`config.mk`:
```
export PLATFORM = asap7
export DESIGN_NAME = simd_mac_scheduler
export DESIGN_NICKNAME = d
export VERILOG_FILES = /design/src/rtl/simd_mac_scheduler.sv
export SDC_FILE = /design/constraint.sdc
export NUM_CORES = 1
export LEC_CHECK = 0
export BUFFER_PORTS_ARGS = -buffer_cell BUFx3_ASAP7_75t_R
export CORE_MARGIN = 3
export CORE_UTILIZATION = 56
export CORNER = BC
export DETAILED_ROUTE_END_ITERATION = 12
export GPL_TIMING_DRIVEN = 0
export PLACE_DENSITY = 0.95
export SLEW_MARGIN = 15
export SYNTH_ARGS = -nofsm -noshare
export SYNTH_HDL_FRONTEND = slang
export SYNTH_SLANG_ARGS = --single-unit
```
`constraint.sdc`:
```
# times in ps, capacitances in fF
create_clock -name clk -period 305 [get_ports clk]
set_input_delay 30.5 -clock clk [delete_from_list [all_inputs] [get_ports clk]]
set_output_delay 30.5 -clock clk [all_outputs]
set_load 5 [all_outputs]
```
`src/rtl/simd_mac_scheduler.sv`:
```
// simd_mac_scheduler: single-job sequencer for the SIMD multiprecision MAC.
// It accepts one job, clears the accumulator, streams the operand beats,
// waits out the pipeline latency, then holds the result until it is taken.
module simd_mac_scheduler #(
    parameter int unsigned LEN_W    = 8,
    parameter int unsigned PIPE_LAT = 3
) (
    input  logic             clk,
    input  logic             rst_n,
    input  logic             job_valid,
    output logic             job_ready,
    input  logic [1:0]       job_mode,
    input  logic [LEN_W-1:0] job_len,
    input  logic             op_valid,
    output logic             op_ready,
    input  logic [15:0]      op_a,
    input  logic [15:0]      op_b,
    input  logic [15:0]      op_c,
    output logic [1:0]       mac_sel,
    output logic             mac_clr,
    output logic             mac_en,
    output logic [15:0]      mac_a,
    output logic [15:0]      mac_b,
    output logic [15:0]      mac_c,
    input  logic [15:0]      mac_out,
    output logic             res_valid,
    input  logic             res_ready,
    output logic [15:0]      res_data,
    output logic [1:0]       res_mode,
    output logic             res_err,
    output logic             busy
);

    localparam int unsigned DRAIN_W  = (PIPE_LAT == 0) ? 1 : $clog2(PIPE_LAT + 1);
    localparam logic [1:0]  MODE_ILL = 2'd3;

    typedef enum logic [2:0] {
        S_IDLE   = 3'd0,
        S_CLEAR  = 3'd1,
        S_STREAM = 3'd2,
        S_DRAIN  = 3'd3,
        S_DONE   = 3'd4
    } state_t;

    state_t             state;
    state_t             state_nx;
    logic [LEN_W-1:0]   beat_cnt;
    logic [LEN_W-1:0]   beat_cnt_nx;
    logic [DRAIN_W-1:0] drain_cnt;
    logic [DRAIN_W-1:0] drain_cnt_nx;
    logic               job_hs;
    logic               op_hs;
    logic               drain_last;

    // Status and handshake strobes decoded straight from the state register.
    assign job_ready  = (state == S_IDLE);
    assign op_ready   = (state == S_STREAM);
    assign res_valid  = (state == S_DONE);
    assign busy       = (state != S_IDLE);
    assign mac_clr    = (state == S_IDLE) || (state == S_CLEAR);
    assign job_hs     = job_valid && job_ready;
    assign op_hs      = op_valid && op_ready;
    assign drain_last = (state == S_DRAIN) && (drain_cnt == '0);

    // State and counter registers.
    always_ff @(posedge clk or negedge rst_n) begin
        if (!rst_n) begin
            state     <= S_IDLE;
            beat_cnt  <= '0;
            drain_cnt <= '0;
        end else begin
            state     <= state_nx;
            beat_cnt  <= beat_cnt_nx;
            drain_cnt <= drain_cnt_nx;
        end
    end

    // Next-state and counter update; the beat count is taken at acceptance
    // and tested in CLEAR so a zero-length job skips straight to DRAIN.
    always_comb begin
        state_nx     = state;
        beat_cnt_nx  = beat_cnt;
        drain_cnt_nx = drain_cnt;
        case (state)
            S_IDLE: begin
                if (job_hs) begin
                    state_nx    = S_CLEAR;
                    beat_cnt_nx = job_len;
                end
            end
            S_CLEAR: begin
                drain_cnt_nx = DRAIN_W'(PIPE_LAT);
                state_nx     = (beat_cnt == '0) ? S_DRAIN : S_STREAM;
            end
            S_STREAM: begin
                if (op_hs) begin
                    beat_cnt_nx = beat_cnt - LEN_W'(1);
                    if (beat_cnt == LEN_W'(1)) begin
                        state_nx = S_DRAIN;
                    end
                end
            end
            S_DRAIN: begin
                if (drain_cnt == '0) begin
                    state_nx = S_DONE;
                end else begin
                    drain_cnt_nx = drain_cnt - DRAIN_W'(1);
                end
            end
            S_DONE: begin
                if (res_ready) begin
                    state_nx = S_IDLE;
                end
            end
            default: state_nx = S_IDLE;
        endcase
    end

    // Datapath registers: mode select, operand staging, result capture.
    always_ff @(posedge clk or negedge rst_n) begin
        if (!rst_n) begin
            mac_sel  <= '0;
            mac_en   <= 1'b0;
            mac_a    <= '0;
            mac_b    <= '0;
            mac_c    <= '0;
            res_data <= '0;
            res_mode <= '0;
            res_err  <= 1'b0;
        end else begin
            if (job_hs) begin
                mac_sel <= job_mode;
            end
            // Illegal-mode beats are consumed but never reach the datapath.
            mac_en <= op_hs && (mac_sel != MODE_ILL);
            if (op_hs) begin
                mac_a <= op_a;
                mac_b <= op_b;
                mac_c <= op_c;
            end
            if (drain_last) begin
                res_data <= (mac_sel == MODE_ILL) ? 16'h0000 : mac_out;
                res_mode <= mac_sel;
                res_err  <= (mac_sel == MODE_ILL);
            end
        end
    end

endmodule

```
==> results, run 1 <==
- The synthesized-area fraction occupied by and/or/nand/nor cells is 14.9%.
- The clock drives 83 sinks.
- The layout-stage area growth over the synthesis result is 49.6%.
- The clock arrives with 4.85 ps of skew.
- After global routing, the most crowded layer is M3.
- The worst-path cell with the longest stage delay is DFFASRHQNx1_ASAP7_75t_R.
- The first global-routing pass estimated 2.59 mm of wire.
- The path with the worst hold slack has its endpoint at mac_a[9]$_DFFE_PN0P_.
- The maximum clock path buffer count is 2.
- Entering global routing, the biggest net connects 84 pins.
- The top cell type by area accounts for 54.7% of the synthesized area.
- The hold violation count in the final report came to 0.
- The floorplan step set the die width to 16.1 um.
- The filler cells instantiated in the layout total 370.
- TritonCTS built the clock tree.
- Summed over all layers, the global routing overflow is 0.
- On the worst path, the slowest cell contributes a delay of 48 ps.
- The required arrival time at the worst endpoint is 275 ps.
- Combinational logic is responsible for 58.8% of the overall power.
- The part of the Yosys area used for sequential elements is 54.7%.
- Measured in cells, the most critical reg-to-reg path has a length of 5.
- Hold is met by 2.78 ps.
- The summed instance area of the synthesized netlist is 57.5 um2.
- Buffers placed on the I/O ports in this run total 153.
- The top cell types in the final layout, fill and taps aside, are 155 x BUFx3_ASAP7_75t_R, 118 x BUFx2_ASAP7_75t_R, 84 x INVx1_ASAP7_75t_R.
- Per report_power, the clock group accounts for 8.8% of the total.
- The launching element type of the critical path is a register.
- In this run the register-to-register setup slack is 108 ps.
- The initial cell density of the core is 58.6%.
- The detailed router placed 4918 vias in this run.
- The detailed placer's ending HPWL is 1.30 mm.
- The number of distinct library cells after synthesis is 30.
- The number of clock buffers added by TritonCTS is 9.
- Routability-driven placement finished with a final weighted congestion of 0.522.
- The category of the critical setup timing path is register to output pin.
- The ratio of routed vias to standard cells is 6.09.
- The startpoint of the worst hold path is op_a[9].
- For the pin with the worst max-slew slack, the measured transition is 192 ps.
- The tree is rooted in a BUFx2_ASAP7_75t_R.
- The final-report max-slew violation count is 0.
- The cell taking the most area after synthesis is DFFASRHQNx1_ASAP7_75t_R.
- The main combinational cell family by area after synthesis is compound AO/OA/AOI/OAI gates.
- The proportion of power drawn by flip-flops and latches is 32.5%.
- The M4 capacity usage during global routing is 5.65%.
- After floorplanning, the core was sized to cover 98.2 um2.
- The relative slew slack is 40.1%.
- The total length of routed wires is 1.81 mm.
- In the final layout, the share of cells above drive strength 1 is 47.4%.
- The die covers 260 um2.
- The library cell used most frequently in the layout, excluding fill and tap cells, is BUFx3_ASAP7_75t_R.
- Ranked by total cell area, the synthesized netlist is headed by DFFASRHQNx1_ASAP7_75t_R 55%, NOR2x1_ASAP7_75t_R 7.6%, INVx1_ASAP7_75t_R 6.4%.
- The synthesized netlist devotes 18.8% of its cell area to compound gates.
- Counting I/O delays and the setup requirement, the final critical path takes 230 ps.
- The critical path goes through BUFx6f > INVx2 > NAND2x1 > INVx2 > BUFx3.
- The total global routing track utilization is 7.80%.
- The start point of the critical path is state[1]$_DFFE_PN0P_.
- The worst setup path is captured at an output pin.
- The final sum of negative setup slack is 0 ps.
- The switching power as a share of total power is 44.0%.
- For this run, the number of Yosys warnings is 1.
- In this run the power spent charging and discharging nets is 1.13 mW.
- The most common cell type on the critical path is INVx2_ASAP7_75t_R.
- The via count of the first global-routing pass is 4652.
- The H-tree was split into 3 levels.
- After clock tree synthesis, the setup repair step added 0 buffers.
- For this run, global-route usage on M2 was measured as 13.8%.
- The highest ir drop seen on vdd is 0.0108 V.
- The number of instances in the synthesized netlist is 380.
- Synthesis inferred 83 register bits.
- Along the worst path, the maximum fanout reaches 10.
- The count of endpoints failing setup in the final report is 0.
- Dividing the detail-routed wire length by the instance count gives 2.24 um.
- For this block, the initial DRC count from the detailed router was 141.
- For this run, design rule violations remaining after detail routing come to 0.
- The power density normalized to cell area is 29900 mW/mm2.
- In this run the critical register-to-register path is captured at res_data[8]$_DFFE_PN0P_.
- Each instance of the synthesized netlist takes up on average 0.151 um2.
- The M3 capacity usage during global routing is 15.4%.
- The maximum clock frequency is 4350 MHz.
- Of the total synthesized cell area, the portion taken by full adders, half adders and majority gates is 0%.
- The final worst-path cycle share is 75.4%.
- The detail route stage leaves a number of antenna-violating nets equal to 0.
- The leakage power is 41.2 nW.
- The worst hold path passes through 3 cells.
- The worst endpoint data arrival time is 199 ps.
- The antenna diode count is 0.
- The worst reg2reg path startpoint is drain_cnt[0]$_DFFE_PN0P_.
- The number of search-and-repair iterations in the first detailed-routing pass is 4.
- At the later pin of the worst-skew pair, clock insertion delay measures 49 ps.
- The xor and xnor fraction of the mapped netlist area is 0%.
- The overall die height is 16.1 um.
- The placement row count is 36.
- Across the run, the number of max-cap violations was 0.
- The path category of the worst min-delay check is primary input to register.
- The boundary pin count is 154.
- The number of nets at the end of the flow is 810.
- The flow ran to the end, and the final reports show no timing, DRC or antenna violations.
- The cell internal power dissipation is 1.44 mW.
- Clock-pin slew was measured on the worst setup and hold paths at 35 ps.
- Setup repair after global routing left no endpoint under its margin.
## per-layer routing
metal / routed length, um / vias up
M4: 298 / 95
M6: 0 / 0
M7: 0 / -
M2: 513 / 2548
M3: 868 / 451
M1: - / 1824
M5: 133 / 0
## final cells by class
class	count	area [um2]	area share, %
Sequential cell	83	31.5	36.6
Tie cell	83	3.63	4.22
Tap cell	72	2.10	2.44
Clock inverter	7	1.12	1.31
Buffer	19	2.83	3.29
Timing Repair Buffer	258	21.0	24.5
Clock buffer	9	0.656	0.763
Inverter	86	3.79	4.41
Multi-Input combinational cell	191	19.3	22.5
## cells in the mapped netlist
| library cell | number |
|---|---|
| INVx1_ASAP7_75t_R | 84 |
| DFFASRHQNx1_ASAP7_75t_R | 83 |
| NOR2x1_ASAP7_75t_R | 50 |
| AO21x2_ASAP7_75t_R | 30 |
| AO21x1_ASAP7_75t_R | 24 |
| AO22x1_ASAP7_75t_R | 13 |
| NAND2x1_ASAP7_75t_R | 10 |
| BUFx6f_ASAP7_75t_R | 9 |
| AND3x1_ASAP7_75t_R | 8 |
| AND4x1_ASAP7_75t_R | 8 |
| AOI21x1_ASAP7_75t_R | 8 |
| OA21x2_ASAP7_75t_R | 6 |
| AND2x2_ASAP7_75t_R | 5 |
| OA211x2_ASAP7_75t_R | 5 |
| OAI22x1_ASAP7_75t_R | 5 |
| OR3x1_ASAP7_75t_R | 5 |
| BUFx12f_ASAP7_75t_R | 4 |
| BUFx2_ASAP7_75t_R | 4 |
| AO22x2_ASAP7_75t_R | 3 |
| AND5x1_ASAP7_75t_R | 2 |
| AOI211x1_ASAP7_75t_R | 2 |
| BUFx3_ASAP7_75t_R | 2 |
| INVx2_ASAP7_75t_R | 2 |
| OA22x2_ASAP7_75t_R | 2 |
| AND2x4_ASAP7_75t_R | 1 |
| NAND2x2_ASAP7_75t_R | 1 |
| NAND3x1_ASAP7_75t_R | 1 |
| OR4x1_ASAP7_75t_R | 1 |
| OR4x2_ASAP7_75t_R | 1 |
| TIEHIx1_ASAP7_75t_R | 1 |
## worst max-delay path: cells and delay by family (launching register included)
kind / cells / cell delay, ps
buffers and inverters: 4 / 69
DFF: 1 / 48
and+or+nand+nor: 1 / 30
## registers in the layout, summed over array words and instances (netlist names)
name / count
drain_cnt: 2
mac_en: 1
mac_a: 16
res_err: 1
mac_b: 16
mac_sel: 2
mac_c: 16
res_mode: 2
state: 3
beat_cnt: 8
res_data: 16
## cell families after synthesis
group | Yosys count
and+or+nand+nor | 93
other | 1
buffers and inverters | 105
DFF | 83
AOI/OAI and AO/OA | 98
## metrics by stage
step	utilization [%]	worst slack, ps	cell area (um2)	std cells	power [mW]
after CTS	86.2	77.5	84.6	789	2.56
after global placement	78.0	121	76.5	687	2.29
after floorplan	-	131	61.1	462	1.89
final	87.6	75.1	86.0	808	2.57
after detailed placement	78.0	118	76.5	687	2.32
after global routing	87.6	69.0	86.0	808	2.65
## power by group through the flow
stage	sequential (mW)	combinational, mW	clock (mW)
after floorplan	0.827	1.06	0
after global placement	0.839	1.45	0
after detailed placement	0.845	1.48	0
after CTS	0.833	1.50	0.224
after global routing	0.846	1.57	0.238
final	0.836	1.51	0.225
## worst max-delay path by stage
stage / end / slack, ps / cells past startpoint
floorplan: res_data[10]$_DFFE_PN0P_ / 131 / 5
global placement: res_data[8]$_DFFE_PN0P_ / 121 / 5
detailed placement: res_data[6]$_DFFE_PN0P_ / 118 / 5
CTS: op_ready / 77 / 5
global route: op_ready / 69 / 5
finish: op_ready / 75 / 5
## repair_timing
| item | CTS | global route |
|---|---|---|
| setup endpoints to repair | 0 | 0 |
| hold buffers | 86 | 19 |
| hold endpoints to repair | 72 | 19 |
| resized for setup | 0 | 0 |
Power figures use the tool's default switching activity.
==> inputs of run 2 (changes only) <==
--- a/config.mk
+++ b/config.mk
@@ -7,11 +7,11 @@
 export LEC_CHECK = 0
 export BUFFER_PORTS_ARGS = -buffer_cell BUFx3_ASAP7_75t_R
 export CORE_MARGIN = 3
-export CORE_UTILIZATION = 56
+export CORE_UTILIZATION = 52
 export CORNER = BC
 export DETAILED_ROUTE_END_ITERATION = 12
 export GPL_TIMING_DRIVEN = 0
-export PLACE_DENSITY = 0.95
+export PLACE_DENSITY = 0.92
 export SLEW_MARGIN = 15
 export SYNTH_ARGS = -nofsm -noshare
 export SYNTH_HDL_FRONTEND = slang
==> constraint.sdc (replaced) <==
# times in ps, capacitances in fF
create_clock -name clk -period 240 [get_ports clk]
set_input_delay 24 -clock clk [delete_from_list [all_inputs] [get_ports clk]]
set_output_delay 24 -clock clk [all_outputs]
set_load 5 [all_outputs]
==> run 2 against run 1 <==
  * Routed wire length up 1.0%
  * Core utilization shrank 5.2 points
  * Clock skew down 0.73 ps
  * Sequential cell count unchanged
  * Register-to-register slack worse by 62 ps
  * Sequential power increased by 28%
  * First-iteration DRC count fell by 1.4%
  * Die area is 4.8% higher
  * Combinational power is 28% higher
  * Largest cell class unchanged
==> results, run 2 (same netlist as run 1, synthesis figures left out) <==
- After layout, the worst path uses 90.7% of the clock period.
- Along the worst path, the maximum fanout reaches 9.
- By startpoint and endpoint, the worst setup path is classified as register to output pin.
- Counting the buffers created by CTS gives 9.
- The signal on the critical path passes through BUFx6f > AND2x4 > NAND2x1 > INVx2 > BUFx3.
- The detailed router finished its first iteration with 139 violations.
- For the worst setup path, the data arrival time is 194 ps.
- The highest ir drop seen on vdd is 0.0159 V.
- Power spread over the standard cell area amounts to 37200 mW/mm2.
- The total length of routed wires is 1.83 mm.
- Headroom to the max-slew limit came out at 23.8%.
- For this configuration, the core starts out at a cell density of 53.5%.
- The floorplan has 38 rows.
- In the routed layout, each cell is associated on average with a via count of 6.07.
- The final-report max-slew violation count is 0.
- Counting I/O delays and the setup requirement, the final critical path takes 218 ps.
- The overall die height is 16.5 um.
- STA puts the critical path data required time at 216 ps.
- Per report_power, the sequential group accounts for 32.3% of the total.
- The wire length on M2 is 540 um.
- STA classifies the critical path endpoint as an output pin.
- The total M3 wirelength after detailed routing is 876 um.
- The repair_antennas step left the layout with diodes totalling 0.
- At the pin with the least slew margin, the transition time is 244 ps.
- The number of nets at the end of the flow is 848.
- In the layout the commonest cells are 157 x BUFx2_ASAP7_75t_R, 155 x BUFx3_ASAP7_75t_R, 84 x INVx1_ASAP7_75t_R.
- The placed instances occupy a cell area of 76.7 um2.
- The filler cell count is 409.
- In the final layout, the share of cells above drive strength 1 is 49.9%.
- The post-route cell area is 88.6 um2.
- The detailed router placed 5152 vias in this run.
- Clock latency on the worst-skew pair, taken at its later pin, is 47 ps.
- The via count of the first global-routing pass is 5034.
- The post-detailed-route DRC marker count is 0.
- The floorplan step defined a die boundary enclosing 273 um2.
- The total global routing track utilization is 7.99%.
- The worst-path cell with the longest stage delay is DFFASRHQNx1_ASAP7_75t_R.
- The cell internal power dissipation is 1.90 mW.
- The maximum number of pins on one net before global-route repair is 84.
- For flop-to-flop paths, the worst setup slack is 46 ps.
- The clock tree from TritonCTS is built.
- The total overflow left after global routing is 0.
- The worst hold path belongs to the class primary input to async pin.
- The launching element type of the critical path is a register.
- The total area inside the core boundary comes to 107 um2.
- The maximum clock frequency is 4590 MHz.
- The tool flagged a number of max-cap violations equal to 0.
- The count of port buffers added during placement is 153.
- The number of cells traversed by the worst register-to-register path is 5.
- The run finished with clean final reports.
- The count of endpoints failing setup in the final report is 0.
- The H-tree was split into 3 levels.
- After legalization and detailed placement, the total HPWL measured 1.25 mm.
- 154 I/O pins were placed.
- The library cell used most frequently in the layout, excluding fill and tap cells, is BUFx2_ASAP7_75t_R.
- The start point of the critical path is state[2]$_DFFE_PN0P_.
- The net load switching power is 1.40 mW.
- From left edge to right edge, the die measures 16.5 um.
- Across the routed clock network, the largest skew measured is 4.12 ps.
- For this design the static power due to leakage is 43.0 nW.
- After clock tree synthesis, the clock-pin slew on the worst setup and hold paths is 28 ps.
- The clock network fraction of design power is 9.1%.
- The global placer's final weighted congestion is 0.527.
- The layout-stage area growth over the synthesis result is 54.1%.
- Setup repair after global routing left no endpoint under its margin.
- The hold violation count in the final report is 0.
- In this run the critical register-to-register path is launched from drain_cnt[0]$_DFFE_PN0P_.
- The end of the worst register-to-register path is res_data[7]$_DFFE_PN0P_.
- The maximum clock path buffer count is 2.
- The final sum of negative setup slack is 0 ps.
- The first-pass GRT wire length is 2.74 mm.
- In this run the remaining antenna-violating nets after routing total 0.
- The part of the total power dissipated in combinational logic is 58.6%.
- The root buffer cell chosen for the clock tree is BUFx2_ASAP7_75t_R.
- The pre-antenna-repair detailed-routing pass consisted of 4 iterations.
- The M4 wire length is 280 um.
- Net switching is 42.5% of the power.
- The wire length per cell is 2.16 um.
- On the worst path, the slowest cell contributes a delay of 46 ps.
- The TritonCTS sink count is 83.
- The count of cells resized by post-cts repair is 0.
[run 2: cell count changes in the layout (fill, tap and decap cells not counted), sizes merged]
cell / change
INV: -4
BUF: +43
CKINVDC: -2
[run 2: final cells by class]
type                            instances  area, um2  share of cell area [%]
Buffer                                 19       2.83                    3.19
Clock buffer                           14       1.43                    1.61
Clock inverter                          1     0.0729                  0.0823
Inverter                               86       3.79                    4.28
Multi-Input combinational cell        191       19.3                    21.8
Sequential cell                        83       31.5                    35.5
Tap cell                               76       2.22                    2.50
Tie cell                               83       3.63                    4.10
Timing Repair Buffer                  296       23.8                    26.9
[run 2: worst max path at each step]
stage / to / slack (ps)
after floorplan: res_data[10]$_DFFE_PN0P_ / 66
after global placement: res_data[7]$_DFFE_PN0P_ / 54
after detailed placement: res_data[9]$_DFFE_PN0P_ / 51
after CTS: op_ready / 23
after global routing: op_ready / 14
final: op_ready / 22
[run 2: what timing repair did]
action,CTS,global route
hold endpoints to repair,72,8
hold buffers,139,4
setup buffers,0,0
[run 2: power by group through the flow]
stage / sequential (mW) / clock (mW) / combinational, mW
after floorplan: 1.05 / 0 / 1.35
after global placement: 1.07 / 0 / 1.85
after detailed placement: 1.07 / 0 / 1.87
after CTS: 1.06 / 0.301 / 1.92
after global routing: 1.08 / 0.317 / 2.01
final: 1.07 / 0.299 / 1.93
[run 2: per-layer routing]
layer  track usage, %  share of wire, %
M2               15.0                29
M4               4.38                15
M6                  0                 0
M7                  0                 0
M5               3.46               7.3
M3               16.3                48
[run 2: through the flow]
stage	hold WS, ps	instances	util, %	worst slack, ps	power (mW)
final	2.95	849	82.4	22.2	3.30
after CTS	0.295	845	82.1	22.6	3.28
after global routing	0.290	849	82.4	14.4	3.41
after detailed placement	36.8	691	71.3	51.1	2.94
after floorplan	7.10	462	-	65.9	2.40
after global placement	36.7	691	71.3	54.5	2.91
[run 2: critical path: cells and delay by family (launching register included)]
kind / cells / cell delay, ps
buf+inv: 3 / 54
simple gates: 2 / 43
flops: 1 / 46
==> inputs of run 3 (changes only) <==
--- a/config.mk
+++ b/config.mk
@@ -11,8 +11,9 @@
 export CORNER = BC
 export DETAILED_ROUTE_END_ITERATION = 12
 export GPL_TIMING_DRIVEN = 0
+export HOLD_SLACK_MARGIN = 12.0
 export PLACE_DENSITY = 0.92
-export SLEW_MARGIN = 15
+export SLEW_MARGIN = 20
 export SYNTH_ARGS = -nofsm -noshare
 export SYNTH_HDL_FRONTEND = slang
 export SYNTH_SLANG_ARGS = --single-unit
==> run 3 against run 2 <==
  * Via count rose by 11%
  * Clock skew rose by 0.12 ps
  * Register-to-register slack got worse by 14 ps
  * Core utilization rose by 5.3 points
  * Sequential cell count did not move
  * Sequential power barely moved
  * Fmax barely moved
  * Power rose by 9.7%
  * Clock power rose by 2%
  * Design area rose by 6.4%
  * Routed wire length rose by 15%
  * Die area did not move
==> results, run 3 (same netlist as run 1, synthesis figures left out) <==
- The flow ran to the end, and the final reports show no timing, DRC or antenna violations.
- 154 I/O pins were placed.
- Gates resized during post-CTS repair numbered 0.
- Once detailed placement completed, the half-perimeter wirelength came to 1.25 mm.
- The required arrival time at the worst endpoint is 216 ps.
- The top fanout value on the critical path is 9.
- The highest ir drop seen on vdd is 0.0193 V.
- The repair_antennas step left the layout with diodes totalling 0.
- The number of search-and-repair iterations in the first detailed-routing pass is 3.
- The clock latency on the worst-skew pair is 48 ps.
- The maximum clock frequency is 4590 MHz.
- The overall die height is 16.5 um.
- The count of port buffers added during placement is 153.
- The hold violation count in the final report is 0.
- The final period demand of the worst path is 218 ps.
- The maximum number of pins on one net before global-route repair is 84.
- At the end of the flow, the number of nets in the layout was 926.
- The signal on the critical path passes through BUFx6f > AND2x4 > NAND2x1 > INVx2 > BUFx3.
- Buffers inserted to repair hold after CTS numbered 144.
- The maximum clock path buffer count is 2.
- At the pin with the least slew margin, the transition time is 214 ps.
- Clock tree synthesis inserted a total of 9 buffers.
- The via count of the first global-routing pass is 4985.
- The TritonCTS sink count is 83.
- TritonCTS built the clock tree.
- After detailed routing, the number of vias per cell comes to 6.19.
- The final sum of negative setup slack is 0 ps.
- In this run the core area contains 38 standard-cell rows.
- The total M3 wirelength after detailed routing is 1.03 mm.
- The slowest stage of the critical path belongs to the cell DFFASRHQNx1_ASAP7_75t_R.
- The count of endpoints failing setup in the final report is 0.
- The maximum cell stage delay along the critical path is 46 ps.
- After detailed routing, the average wire length per cell comes to 2.28 um.
- The design draws 3.62 mW.
- At the worst endpoint, the arrival time is 194 ps.
- The power density normalized to cell area is 38400 mW/mm2.
- The worst setup path is of the register to output pin kind.
- For the final database, setup skew stands at 4.23 ps.
- Relative to the synthesized area, the layout overhead comes to 64.0%.
- The type of element capturing the critical path is an output pin.
- Setup slack on the worst reg-to-reg path comes out at 32 ps.
- Across all layers, the routed design uses 5738 vias.
- The total global routing track utilization is 7.75%.
- The top metal layer carrying routed signals is M5.
- The global-route congestion overflow total is 0.
- The horizontal extent of the die is 16.5 um.
- The detail route stage leaves a number of antenna-violating nets equal to 0.
- The cell chosen for the clock root is BUFx2_ASAP7_75t_R.
- In this run the static leakage power is 46.4 nW.
- The total length of routed wires is 2.11 mm.
- The top cell types in the final layout, fill and taps aside, are 235 x BUFx2_ASAP7_75t_R, 155 x BUFx3_ASAP7_75t_R, 84 x INVx1_ASAP7_75t_R.
- The fraction of layout instances using a drive strength above 1 is 54.5%.
- Routability-driven placement finished with a final weighted congestion of 0.527.
- The final worst-path cycle share is 90.7%.
- The count of routing violations after the opening detailed-route iteration is 110.
- The M4 wire length is 322 um.
- The post-detailed-route DRC marker count is 0.
- In the final routing, the length of wire on M2 measures 600 um.
- The placeable core region is 107 um2.
- The launching element type of the critical path is a register.
- Across the run, the number of max-cap violations was 0.
- The path category of the worst min-delay check is primary input to async pin.
- Setup repair after global routing left no endpoint under its margin.
- The first global-routing pass estimated 2.67 mm of wire.
- Once the floorplan was initialized, standard cells occupied 53.5% of the core.
- The relative slew slack is 33.2%.
- Once the clock tree was built, the setup fixing pass inserted 0 buffers.
- The final-report max-slew violation count is 0.
- The overall die area is 273 um2.
- The H-tree was split into 3 levels.
- The commonest non-fill, non-tap cell in the layout is BUFx2_ASAP7_75t_R.
- Clock-pin slew was measured on the worst setup and hold paths at 30 ps.
-- run 3: cell count changes in the layout (fill, tap and decap cells not counted), sizes merged --
cell	delta
BUF	+78
-- run 3: path summary, 6_finish.rpt --
check                      cells after the start                      end                     start
max                                            5                 op_ready      state[2]$_DFFE_PN0P_
min                                            2    mac_c[14]$_DFFE_PN0P_                     rst_n
max reg2reg                                    6  res_data[8]$_DFFE_PN0P_  drain_cnt[0]$_DFFE_PN0P_
min reg2reg                                    1      res_err$_DFFE_PN0P_       res_err$_DFFE_PN0P_
max in group asynchronous                      2  beat_cnt[7]$_DFFE_PN0P_                     rst_n
min in group clk                               4  beat_cnt[0]$_DFFE_PN0P_                 job_valid
-- run 3: worst max-delay path: cells and delay by family, from the launching register on --
| kind | cells | cell delay (ps) |
|---|---|---|
| AND/OR/NAND/NOR | 2 | 43 |
| buffers and inverters | 3 | 54 |
| flip-flops | 1 | 46 |
-- run 3: report_power, final --
part           switching [mW]  internal (mW)
Clock                   0.173          0.132
Combinational            1.14           1.10
Sequential              0.198          0.875
-- run 3: routing by layer --
metal  up-vias  track usage [%]
M7           -                0
M6           0                0
M5           0             3.63
M4          94             4.48
M3         567             15.0
M2        3022             15.0
M1        2055                -
-- run 3: final cells by class --
cell class	instances	area, um2
Fill cell	346	13.2
Tie cell	83	3.63
Sequential cell	83	31.5
Timing Repair Buffer	374	29.5
Inverter	86	3.79
Buffer	19	2.83
Tap cell	76	2.22
Clock inverter	1	0.0729
Clock buffer	14	1.43
Multi-Input combinational cell	191	19.3
-- run 3: per-stage QoR --
stage                     util, %  hold WS (ps)  area, um2  worst slack (ps)  cells
after CTS                    82.5         -13.1       88.7              22.6    850
after global placement       71.3          36.7       76.7              54.5    691
after global routing         87.7          12.0       94.3              14.5    927
after detailed placement     71.3          36.8       76.7              51.1    691
final                        87.7          11.2       94.3              22.3    927
after floorplan                 -          7.10       61.1              65.9    462
